`src/rtl/axi_pkg.sv`:
```
// Shared AXI write-side types: response codes and write-sequencer states.
package axi_pkg;

    typedef enum logic [1:0] {
        OKAY   = 2'b00,
        EXOKAY = 2'b01,
        SLVERR = 2'b10,
        DECERR = 2'b11
    } resp_t;

    typedef enum logic [1:0] {
        IDLE = 2'b00,
        XFER = 2'b01,
        RESP = 2'b10
    } wr_state_t;

endpackage

```
`src/rtl/rr_arbiter.sv`:
```
// Round-robin pick of the first set request at or after ptr, wrapping N-1 -> 0.
// Latency: purely combinational.
// Backpressure: none; the caller decides whether the grant is used.
module rr_arbiter #(
    parameter int N  = 4,
    parameter int IW = (N > 1) ? $clog2(N) : 1
) (
    input  logic [N-1:0]  req,
    input  logic [IW-1:0] ptr,
    output logic [N-1:0]  gnt,
    output logic [IW-1:0] idx,
    output logic          any
);

    logic [IW-1:0] cand;

    always_comb begin
        gnt  = '0;
        idx  = '0;
        any  = 1'b0;
        cand = ptr;
        for (int i = 0; i < N; i++) begin
            if (!any && req[cand]) begin
                any       = 1'b1;
                gnt[cand] = 1'b1;
                idx       = cand;
            end
            cand = (cand == IW'(N - 1)) ? '0 : cand + IW'(1);
        end
    end

endmodule

```
`src/rtl/axi_wr_arbiter.sv`:
```
// Shares one AXI write port between N_REQ requesters, one AW/W/B transaction at a time.
// Latency: accept to done_o is 3 cycles with a zero-wait slave; at most one write per 4 cycles.
// Backpressure: AW and W hold valid/payload until accepted; bready_o is held high in RESP.
module axi_wr_arbiter
    import axi_pkg::*;
#(
    parameter int N_REQ  = 4,
    parameter int ADDR_W = 32,
    parameter int DATA_W = 32,
    parameter int ID_W   = 4,
    parameter int STRB_W = DATA_W / 8
) (
    input  logic                       clk,
    input  logic                       areset,
    input  logic [N_REQ-1:0]           req_valid_i,
    output logic [N_REQ-1:0]           req_ready_o,
    input  logic [N_REQ*ADDR_W-1:0]    req_addr_i,
    input  logic [N_REQ*DATA_W-1:0]    req_data_i,
    input  logic [N_REQ*STRB_W-1:0]    req_strb_i,
    output logic [N_REQ-1:0]           done_o,
    output logic [1:0]                 resp_o,
    output logic [ID_W-1:0]            awid_o,
    output logic [ADDR_W-1:0]          awaddr_o,
    output logic                       awvalid_o,
    input  logic                       awready_i,
    output logic [DATA_W-1:0]          wdata_o,
    output logic [STRB_W-1:0]          wstrb_o,
    output logic                       wvalid_o,
    input  logic                       wready_i,
    input  logic [ID_W-1:0]            bid_i,
    input  logic [1:0]                 bresp_i,
    input  logic                       bvalid_i,
    output logic                       bready_o
);

    localparam int IW = (N_REQ > 1) ? $clog2(N_REQ) : 1;

    wr_state_t          state_q, state_d;
    logic [IW-1:0]      ptr_q, ptr_d;
    logic [IW-1:0]      gidx_q, gidx_d;
    logic [ADDR_W-1:0]  addr_q, addr_d;
    logic [DATA_W-1:0]  data_q, data_d;
    logic [STRB_W-1:0]  strb_q, strb_d;
    logic               awvalid_q, awvalid_d;
    logic               wvalid_q, wvalid_d;
    logic               bready_q, bready_d;
    logic [N_REQ-1:0]   done_q, done_d;
    resp_t              resp_q, resp_d;

    logic [N_REQ-1:0]   arb_gnt;
    logic [IW-1:0]      arb_idx;
    logic               arb_any;
    logic               can_grant;

    rr_arbiter #(.N(N_REQ), .IW(IW)) u_arb (
        .req (req_valid_i),
        .ptr (ptr_q),
        .gnt (arb_gnt),
        .idx (arb_idx),
        .any (arb_any)
    );

    // No grant while reset is held or while the previous completion pulse is out.
    assign can_grant   = areset && (state_q == IDLE) && !(|done_q);
    assign req_ready_o = (can_grant && arb_any) ? arb_gnt : '0;

    assign awid_o    = ID_W'(gidx_q);
    assign awaddr_o  = addr_q;
    assign wdata_o   = data_q;
    assign wstrb_o   = strb_q;
    assign awvalid_o = awvalid_q;
    assign wvalid_o  = wvalid_q;
    assign bready_o  = bready_q;
    assign done_o    = done_q;
    assign resp_o    = resp_q;

    always_comb begin
        state_d   = state_q;
        ptr_d     = ptr_q;
        gidx_d    = gidx_q;
        addr_d    = addr_q;
        data_d    = data_q;
        strb_d    = strb_q;
        awvalid_d = awvalid_q;
        wvalid_d  = wvalid_q;
        bready_d  = bready_q;
        done_d    = '0;
        resp_d    = resp_q;
        case (state_q)
            IDLE: begin
                if (can_grant && arb_any) begin
                    gidx_d    = arb_idx;
                    addr_d    = req_addr_i[int'(arb_idx) * ADDR_W +: ADDR_W];
                    data_d    = req_data_i[int'(arb_idx) * DATA_W +: DATA_W];
                    strb_d    = req_strb_i[int'(arb_idx) * STRB_W +: STRB_W];
                    awvalid_d = 1'b1;
                    wvalid_d  = 1'b1;
                    state_d   = XFER;
                end
            end
            XFER: begin
                // AW and W complete independently; leave once both have been taken.
                if (awready_i) awvalid_d = 1'b0;
                if (wready_i)  wvalid_d  = 1'b0;
                if (!awvalid_d && !wvalid_d) begin
                    bready_d = 1'b1;
                    state_d  = RESP;
                end
            end
            RESP: begin
                if (bvalid_i && bready_q) begin
                    bready_d       = 1'b0;
                    done_d[gidx_q] = 1'b1;
                    resp_d         = (bid_i == awid_o) ? resp_t'(bresp_i) : SLVERR;
                    ptr_d          = (gidx_q == IW'(N_REQ - 1)) ? '0 : gidx_q + IW'(1);
                    state_d        = IDLE;
                end
            end
            default: state_d = IDLE;
        endcase
    end

    always_ff @(posedge clk or negedge areset) begin
        if (!areset) begin
            state_q   <= IDLE;
            ptr_q     <= '0;
            gidx_q    <= '0;
            addr_q    <= '0;
            data_q    <= '0;
            strb_q    <= '0;
            awvalid_q <= 1'b0;
            wvalid_q  <= 1'b0;
            bready_q  <= 1'b0;
            done_q    <= '0;
            resp_q    <= OKAY;
        end else begin
            state_q   <= state_d;
            ptr_q     <= ptr_d;
            gidx_q    <= gidx_d;
            addr_q    <= addr_d;
            data_q    <= data_d;
            strb_q    <= strb_d;
            awvalid_q <= awvalid_d;
            wvalid_q  <= wvalid_d;
            bready_q  <= bready_d;
            done_q    <= done_d;
            resp_q    <= resp_d;
        end
    end

endmodule

```
`config.mk`:
```
export PLATFORM = ihp-sg13g2
export DESIGN_NAME = axi_wr_arbiter
export DESIGN_NICKNAME = d
export VERILOG_FILES = /design/src/rtl/axi_pkg.sv /design/src/rtl/rr_arbiter.sv /design/src/rtl/axi_wr_arbiter.sv
export SDC_FILE = /design/constraint.sdc
export NUM_CORES = 1
export LEC_CHECK = 0
export BUFFER_PORTS_ARGS = -buffer_cell sg13g2_buf_2
export CORE_UTILIZATION = 49
export DETAILED_ROUTE_END_ITERATION = 10
export HOLD_SLACK_MARGIN = 0.03
export PLACE_DENSITY = 0.95
export SLEW_MARGIN = 15
export SYNTH_ARGS = -nofsm -noshare
export SYNTH_HDL_FRONTEND = slang
export SYNTH_SLANG_ARGS = --single-unit
```
`constraint.sdc`:
```
create_clock -name clk -period 1.8 [get_ports clk]
set_input_delay 0.09 -clock clk [delete_from_list [all_inputs] [get_ports clk]]
set_output_delay 0.09 -clock clk [all_outputs]
set_load 0.05 [all_outputs]
```
==> impl_metrics.yaml, run 1 <==
placement:
  place_congestion: 0.616
  port_buffers: 369
  hpwl_microns: 28300
  dpl-instance-area_sq_um: 13900
floorplanning:
  taps: 0
  dieArea_sq_um: 33300
  io_pins: 372
  rows: 38
  fp.dieH_microns: 182
  die_w_microns: 182
  start_util_pct: 50.4
  coreArea_sq_um: 21100
power_and_ir_drop:
  switchingPower_mw: 4.23
  p_sw_share_pct: 38.1
  pwr-share-comb_pct: 46.5
  intPower_mw: 6.87
  p_leak_nw: 485
  pwr-share-seq_pct: 35.6
  clockPowerShare_pct: 17.9
  peakVddDrop_mv: 11.4
  power_density_nw_per_um2: 707
grt:
  grt_pass1_wl_microns: 53300
  grt_pass1_vias: 7267
  grt_use_total_pct: 14.2
  gr-total-overflow: 0
  antenna_found_initial: 0
  grt_max_degree: 17
clock_tree:
  clockRootBuffer: "buf_8"
  clock_sinks: 83
  cts_buffer_depth: 2
  path_clk_slew_ps: 30
  cts_buffers: 17
  cts_tree: "done"
  clk_latency_ps: 290
  cts_max_level: 4
sta:
  slew_viol_final: 0
  tns_ps: 0
  slew_headroom_pct: 88.9
  timing.hold.ws_ps: 47.7
  fin_crit_sh_pct: 95.9
  fin_skew_ps: 4.53
  rsz0062_at_grt: "no"
  hold_viol: 0
  fmax_mhz: 580
  worst_slew_pin_slew_ps: 277
  min_period_ps: 1730
  setup_viol: 0
  fanout_violations: 1
detailed_routing:
  vias: 7412
  first_pass_iters: 5
  final_antenna_net_count: 0
  wirelength_microns: 36400
  wl_per_cell_microns: 29.7
  drcViolationCount: 0
  drt_iter0_drc: 690
  post_drt_via_cell_ratio: 6.05
status:
  violations: "fanout limit"
  status: "finished with violations"
layout:
  final_nets: 1501
  final_cell_area_sq_um: 15700
  regArea_sq_um: 4070
  layout-drive-gt1-share_pct: 36.7
  multiInputGateArea_sq_um: 5240
  fill_cells: 907
  diodes: 0
  syn_to_final_growth_pct: 47.7
yosys:
  syn_avg_cell_area_sq_um: 14.8
  synth_top_area_cell: "dfrbpq_1"
  ys_top_cells_by_area: "dfrbpq_1 38%, o21ai_1 8.2%, a22oi_1 6.5%"
  yosys.area.top_type_share_pct: 38.2
  synth_ff_type: "dfrbpq_1"
  yosysSeqAreaShare_pct: 38.2
  postSynthCellCount: 719
  post-synth-top-count-cell: "o21ai_1"
  synth_cell_types: 33
  synth_warnings: 1
  synth_area_sq_um: 10600
  ys_ff_latch: 83
  synth_commonest_cells: "96 x o21ai_1, 83 x dfrbpq_1, 69 x inv_1, 65 x nor2_1, 64 x a22oi_1"
worst_setup_path:
  cp-end-kind: "flip-flop"
  cp.required_ps: 1960
  r2r_slack_ps: 70
  crit_fanout: 8
  start_kind: "flip-flop"
  arrival_ps: 1890
  critical_path_class: "flip-flop to flip-flop"
flow_run:
  maxCapViolCount: 0
hold_path:
  hold_class: "primary input to flip-flop"
## flip-flops by register name, summed over array words and instances (netlist names)
signal     flops
wstrb_o        4
wdata_o       32
done_o         4
awvalid_o      1
gidx_q         2
resp_o         2
bready_o       1
wvalid_o       1
awaddr_o      32
state_q        2
ptr_q          2
## power by group through the flow
| stage | Clock [mW] | Sequential (mW) | Combinational, mW |
|---|---|---|---|
| 3_5_place_dp | 0 | 3.95 | 4.91 |
| 2_1_floorplan | 0 | 5.11 | 2.42 |
| 4_1_cts | 2.00 | 3.93 | 5.06 |
| 3_3_place_gp | 0 | 3.91 | 4.80 |
| 6_report | 1.99 | 3.95 | 5.16 |
| 5_1_grt | 2.08 | 4.01 | 5.51 |
## layout by cell type, fill, tap and decap left out, types with 2 or more instances in the layout
master	n
buf_16	16
dfrbpq_1	82
a21oi_1	27
buf_4	3
inv_1	82
nand3_1	3
nand2_1	36
xor2_1	3
dlygate4sd3_1	61
or2_1	2
and3_1	3
mux2_1	18
a21o_1	52
and2_1	41
buf_8	3
nor2b_1	4
nor2_1	63
a221oi_1	18
o21ai_1	96
tielo	2
a21oi_2	40
a22oi_1	64
nor3_1	7
nand4_1	2
nand3b_1	2
buf_1	92
nor2_2	3
nand2b_1	14
buf_2	379
## metal layers
| layer | vias to the layer above | wire length [microns] | part of all wire (%) | GRT usage, % |
|---|---|---|---|---|
| Metal5 | - | 0 | 0 | 0 |
| Metal1 | 3562 | - | - | - |
| Metal4 | 2 | 2980 | 8.2 | 1.42 |
| Metal3 | 423 | 14800 | 41 | 20.5 |
| Metal2 | 3425 | 18700 | 51 | 37.0 |
## worst paths after layout
path / startpoint / to / cells after the start
setup reg to reg: state_q[0] / awaddr_o[11] / 7
hold / removal: bvalid_i / state_q[1] / 4
min in group asynchronous: areset / wdata_o[8] / 2
max in group asynchronous: areset / awaddr_o[19] / 5
setup / recovery: state_q[0] / awaddr_o[11] / 7
hold reg to reg: wdata_o[25] / wdata_o[25] / 2
## metrics by stage
step	setup WS (ps)	std cells	util, %	total power, mW
after global routing	1.72	1225	74.5	11.6
final	74.5	1225	74.5	11.1
after floorplan	350	720	-	7.54
after detailed placement	121	1133	65.7	8.86
after CTS	21.7	1224	74.3	11.0
after global placement	170	1133	65.7	8.72
## final cells by class
type	count	share of cell area (%)
inverter	70	2.44
clock buffer	17	4.77
sequential	83	25.9
tie	2	0.0924
clock inverter	13	0.450
timing repair buffer	537	33.0
multi-input combinational	503	33.3
## repair_timing
action,4_1_cts,5_1_grt
setup buffers,0,1
hold buffers,61,0
setup endpoints to repair,0,8
gates resized for setup,0,9
endpoints found under the hold margin,29,0
## logic make-up (layout without fill, tap and decap cells)
| kind of cell | count (synthesis) | count (layout) | synth area share [%] |
|---|---|---|---|
| other | 1 | 2 | 0.0682 |
| muxes | 18 | 18 | 3.07 |
| buffers and inverters | 132 | 637 | 12.6 |
| AOI/OAI and AO/OA | 297 | 297 | 31.1 |
| DFF | 83 | 83 | 38.2 |
| and+or+nand+nor | 185 | 185 | 14.5 |
| xor gates and xnor gates | 3 | 3 | 0.409 |
## worst max-delay path, stage by stage, from the launching register on
cell,delay (ps)
dfrbpq_1,180
buf_1,140
nor3_1,150
nand4_1,160
nand2b_2,220
buf_2,170
a221oi_1,170
dlygate4sd3_1,430
Note: power is estimated with default switching activity, not from simulation.
==> run 2, diff against run 1 <==
--- a/config.mk
+++ b/config.mk
@@ -9,7 +9,7 @@
 export CORE_UTILIZATION = 49
 export DETAILED_ROUTE_END_ITERATION = 10
 export HOLD_SLACK_MARGIN = 0.03
-export PLACE_DENSITY = 0.95
+export PLACE_DENSITY = 0.84
 export SLEW_MARGIN = 15
 export SYNTH_ARGS = -nofsm -noshare
 export SYNTH_HDL_FRONTEND = slang
==> run 2 against run 1 <==
Effect of this change:
- the flow still finishes with violations (fanout limit)
- register-to-register slack hardly changed
- clock skew is 2.6 ps higher
- non-clock buffer count is 3 higher
- fmax is 0.62% lower
- worst hold slack better by 9.6 ps
- first-iteration DRC count is 16% lower
==> impl_metrics.yaml, run 2 (synthesis results as in run 1) <==
placement:
  dpl-instance-area_sq_um: 13900
  hpwl_microns: 27700
  place_congestion: 0.623
  place_ws_ps: 160
  port_buffers: 369
  dp_cells: 1129
floorplanning:
  fp.dieH_microns: 182
  taps: 0
  start_util_pct: 50.4
  io_pins: 372
  coreArea_sq_um: 21100
  rows: 38
  die_w_microns: 182
  dieArea_sq_um: 33300
layout:
  layout_common_cells: "390 x buf_2, 96 x o21ai_1, 82 x inv_1"
  diodes: 0
  fill_cells: 953
  final_cell_area_sq_um: 15800
  stdcell_count: 1228
  final_nets: 1504
  layout_commonest_cell: "buf_2"
  layout-drive-gt1-share_pct: 38.0
  syn_to_final_growth_pct: 48.6
  final_core_util_pct: 75.0
status:
  status: "finished with violations"
  violations: "fanout limit"
sta:
  worst_slew_pin_slew_ps: 271
  slew_headroom_pct: 89.2
  fin_crit_sh_pct: 96.5
  fin_skew_ps: 7.12
  fanout_violations: 1
  fmax_mhz: 576
  worst_slack_ps: 63.7
  setup_viol: 0
  slew_viol_final: 0
  hold_viol: 0
  min_period_ps: 1740
hold_path:
  hold_class: "primary input to flip-flop"
  hold_start: "req_addr_i[26]"
  min_to: "awaddr_o[26]"
  hold_depth: 3
worst_setup_path:
  cp_cell_sequence: "mux2_1, o21ai_1, or2_2, buf_1, a21oi_1, a221oi_1, dlygate4sd3_1"
  crit_fanout: 8
  cp-end-kind: "flip-flop"
  r2r-end: "awaddr_o[12]"
  cp.required_ps: 1970
  r2r_slack_ps: 60
  path_buf_inv: 2
  arrival_ps: 1910
  cp_top_family: "buffers and inverters"
  worstRegToRegCells: 7
  r2r-start: "ptr_q[1]"
  critPathMaxStageDelay_ps: 400
  critical_path_class: "flip-flop to flip-flop"
  slowest_stage: "dlygate4sd3_1"
  start_kind: "flip-flop"
clock_tree:
  path_clk_slew_ps: 30
  cts_buffer_depth: 2
  clockRootBuffer: "buf_8"
  clk_latency_ps: 290
  clock_sinks: 83
  cts_tree: "done"
  cts_buffers: 17
  cts_max_level: 4
flow_run:
  maxCapViolCount: 0
grt:
  antenna_found_initial: 0
  grt_pass1_wl_microns: 52400
  grt_pass1_vias: 7307
  gr-total-overflow: 0
  grt_use_total_pct: 14.0
  grt_max_degree: 17
power_and_ir_drop:
  peakVddDrop_mv: 6.11
  p_total_mw: 11.2
  power_density_nw_per_um2: 710
  p_leak_nw: 472
detailed_routing:
  drt_iter0_drc: 577
  drcViolationCount: 0
  vias: 7266
  wl_metal2_microns: 18300
  wl_per_cell_microns: 29.5
  wirelength_microns: 36200
  wl_metal4_microns: 2980
  post_drt_via_cell_ratio: 5.92
  first_pass_iters: 4
  final_antenna_net_count: 0
  route.metal3.wl_microns: 14900
-- run 2: layer usage --
metal	share of wire [%]	GRT usage (%)
Metal2	51	35.7
Metal3	41	20.7
Metal4	8.2	1.45
Metal5	0	0
-- run 2: timing repair --
| item | CTS | global route |
|---|---|---|
| setup endpoints to repair | 0 | 17 |
| gates resized for setup | 0 | 13 |
| hold buffers | 63 | 0 |
| endpoints found under the hold margin | 29 | 0 |
| setup buffers | 0 | 6 |
-- run 2: how the worst max path moves through the flow --
stage          slack (ps)            from  cells after the start             end
6_report               60        ptr_q[1]                      7    awaddr_o[12]
5_1_grt               -40        ptr_q[1]                      7    awaddr_o[12]
4_1_cts                 4        ptr_q[1]                      9    awaddr_o[10]
3_5_place_dp          160        ptr_q[1]                      9     awaddr_o[3]
3_3_place_gp          200  req_valid_i[3]                     10    awaddr_o[29]
2_1_floorplan         350       done_o[0]                      6  req_ready_o[1]
-- run 2: power breakdown --
| group | switching [mW] | total [mW] | internal (mW) |
|---|---|---|---|
| sequential | 0.318 | 3.95 | 3.64 |
| combinational | 3.24 | 5.28 | 2.04 |
| clock | 0.635 | 1.98 | 1.35 |
| total | 4.20 | 11.2 | 7.02 |
-- run 2: worst register-to-register path, stage by stage (launching register included) --
cell and delay [ps]:
dfrbpq_2 220, mux2_1 170, o21ai_1 150, or2_2 210, buf_1 210, a21oi_1 120, a221oi_1 140, dlygate4sd3_1 400
-- run 2: area by class of cell --
type                    instances  area [sq um]  area share (%)
tie cells                       2          14.5          0.0918
multi-input cells             503          5240            33.1
inverters                      70           383            2.42
clock inverters                13          70.8           0.447
clock buffers                  17           749            4.74
repair buffers                540          5290            33.4
flip-flops and latches         83          4070            25.7
-- run 2: per-stage QoR --
| step | hold WS, ps | setup TNS [ps] |
|---|---|---|
| floorplan | 187 | 0 |
| global placement | 268 | 0 |
| detailed placement | 269 | 0 |
| CTS | 35.1 | 0 |
| global route | 53.3 | -122 |
| finish | 57.2 | 0 |
==> run 3, diff against run 2 <==
--- a/config.mk
+++ b/config.mk
@@ -5,11 +5,12 @@
 export SDC_FILE = /design/constraint.sdc
 export NUM_CORES = 1
 export LEC_CHECK = 0
+export ABC_AREA = 1
 export BUFFER_PORTS_ARGS = -buffer_cell sg13g2_buf_2
 export CORE_UTILIZATION = 49
 export DETAILED_ROUTE_END_ITERATION = 10
 export HOLD_SLACK_MARGIN = 0.03
-export PLACE_DENSITY = 0.84
+export PLACE_DENSITY = 0.82
 export SLEW_MARGIN = 15
 export SYNTH_ARGS = -nofsm -noshare
 export SYNTH_HDL_FRONTEND = slang
==> run 3 against run 2 <==
Effect of this change:
- the flow still finishes with violations (fanout limit)
- fmax increased by 1.7%
- wire length decreased by 4.5%
- first-iteration DRC count decreased by 11%
- synthesized cell count increased by 27%
- cell count increased by 11%
- worst hold slack improved by 5.5 ps
- critical endpoint is now req_ready_o[1]
- largest cell class is now multi-input combinational cells
==> impl_metrics.yaml, run 3 <==
sta:
  fanout_violations: 1
  fin_skew_ps: 3.85
  fin_crit_sh_pct: 94.9
  hold_viol: 0
  slew_headroom_pct: 88.4
  min_period_ps: 1710
  slew_viol_final: 0
  worst_slew_pin_slew_ps: 290
  fmax_mhz: 586
  setup_viol: 0
clock_tree:
  path_clk_slew_ps: 30
  clockRootBuffer: "buf_8"
  clk_latency_ps: 290
  cts_buffer_depth: 2
  cts_buffers: 17
  clock_sinks: 83
  cts_max_level: 4
  cts_tree: "done"
yosys:
  syn_avg_cell_area_sq_um: 12.7
  synth_cell_types: 26
  ys_top_cells_by_area: "dfrbpq_1 35%, nand3_1 18%, nand2b_1 17%"
  synth_top_area_cell: "dfrbpq_1"
  postSynthCellCount: 912
  yosys.area.top_type_share_pct: 35.2
  post-synth-top-count-cell: "nand3_1"
  synth_ff_type: "dfrbpq_1"
  yosysSeqAreaShare_pct: 35.2
  ys_ff_latch: 83
  synth_commonest_cells: "228 x nand3_1, 220 x nand2b_1, 168 x nand2_1, 83 x dfrbpq_1, 79 x inv_1"
  synth_warnings: 1
  synth_area_sq_um: 11500
detailed_routing:
  vias: 7348
  drcViolationCount: 0
  final_antenna_net_count: 0
  first_pass_iters: 4
  wirelength_microns: 34500
  post_drt_via_cell_ratio: 5.37
  wl_per_cell_microns: 25.2
  drt_iter0_drc: 514
floorplanning:
  fp.dieH_microns: 189
  die_w_microns: 189
  dieArea_sq_um: 35500
  coreArea_sq_um: 23200
  start_util_pct: 49.9
  io_pins: 372
  taps: 0
  rows: 40
layout:
  multiInputGateArea_sq_um: 5930
  final_core_util_pct: 68.6
  layout-drive-gt1-share_pct: 33.0
  diodes: 0
  fill_cells: 1195
  layout_commonest_cell: "buf_2"
  syn_to_final_growth_pct: 37.5
  regArea_sq_um: 4070
  final_nets: 1645
  layout_common_cells: "393 x buf_2, 228 x nand3_1, 220 x nand2b_1"
grt:
  grt_pass1_wl_microns: 51900
  grt_pass1_vias: 7608
  antenna_found_initial: 0
  gr-total-overflow: 0
  grt_max_degree: 17
  grt_use_total_pct: 12.7
placement:
  hpwl_microns: 29200
  place_congestion: 0.620
  port_buffers: 369
worst_setup_path:
  worstRegToRegCells: 12
  r2r-start: "ptr_q[0]"
  cp.required_ps: 1710
  cp-end-kind: "output pin"
  critical_path_class: "flip-flop to output pin"
  r2r_slack_ps: 130
  r2r-end: "awaddr_o[25]"
  start_kind: "flip-flop"
  arrival_ps: 1620
  crit_fanout: 6
  cp-startpoint: "ptr_q[0]"
  endpoint: "req_ready_o[1]"
status:
  violations: "fanout limit"
  status: "finished with violations"
flow_run:
  maxCapViolCount: 0
hold_path:
  hold_class: "primary input to flip-flop"
## run 3: cell count changes after synthesis, sizes merged, moves of 3 or more
| cell | change |
|---|---|
| a21o | -47 |
| a21oi | -60 |
| a221oi | -18 |
| a22oi | -61 |
| and2 | -40 |
| inv | +14 |
| mux2 | -18 |
| nand2 | +138 |
| nand2b | +205 |
| nand3 | +225 |
| nor2 | -44 |
| nor2b | -4 |
| o21ai | -87 |
| xor2 | -3 |
## run 3: critical path, stage by stage (launching register included)
cell      delay [ps]
dfrbpq_2         210
buf_8             90
o21ai_1          140
inv_1             60
nand2b_1          60
nor2_1            70
nor4_1           180
inv_2            140
a21o_1           140
a21oi_1           70
buf_2            160
## run 3: worst min-delay path by stage
stage / start / end / slack [ps] / cells after the start
final: req_addr_i[27] / awaddr_o[27] / 60 / 4
after global routing: req_addr_i[22] / awaddr_o[22] / 60 / 4
after CTS: req_data_i[76] / wdata_o[12] / 50 / 4
after detailed placement: bresp_i[0] / resp_o[0] / 270 / 3
after global placement: bresp_i[0] / resp_o[0] / 260 / 3
after floorplan: areset / awaddr_o[0] / 190 / 0
## run 3: metrics by stage
stage | TNS, ps | cell area (sq um) | instances | hold WS, ps | worst slack, ps
2_1_floorplan | 0 | 11600 | 913 | 187 | 262
3_3_place_gp | 0 | 14900 | 1332 | 264 | 134
3_5_place_dp | 0 | 14900 | 1332 | 267 | 17.9
4_1_cts | 0 | 15800 | 1366 | 45.9 | 4.19
5_1_grt | -175 | 15900 | 1369 | 57.4 | -78.7
6_report | 0 | 15900 | 1369 | 62.7 | 92.6
## run 3: per-layer routing
| metal | wire, microns | global-route usage, % |
|---|---|---|
| Metal5 | 3 | 0 |
| Metal4 | 1490 | 0.214 |
| Metal3 | 14900 | 19.7 |
| Metal2 | 18100 | 32.3 |
## run 3: logic make-up (layout without fill, tap and decap cells)
| group | after synthesis | count (layout) | synth area share (%) |
|---|---|---|---|
| flip-flops | 83 | 83 | 35.2 |
| AO/OA/AOI/OAI | 24 | 24 | 2.09 |
| XOR/XNOR | 1 | 1 | 0.126 |
| other | 1 | 2 | 0.0628 |
| AND/OR/NAND/NOR | 657 | 657 | 48.9 |
| buffers and inverters | 146 | 602 | 13.6 |
## run 3: area by class of cell
class                      count  area share (%)
inverter                      84            2.99
multi-input combinational    682            37.3
clock inverter                13           0.445
timing repair buffer         488            28.8
clock buffer                  17            4.72
sequential                    83            25.6
tie                            2          0.0914
## run 3: what timing repair did
action,CTS,global route
hold buffers,4,0
endpoints found under the setup margin,0,73
hold endpoints to repair,4,0
setup buffers,0,3
resized for setup,0,17
Power of run 3 is left out: the tool's default activity adds up to more than one toggle a clock period on the data nets, which glitch-free logic cannot reach.
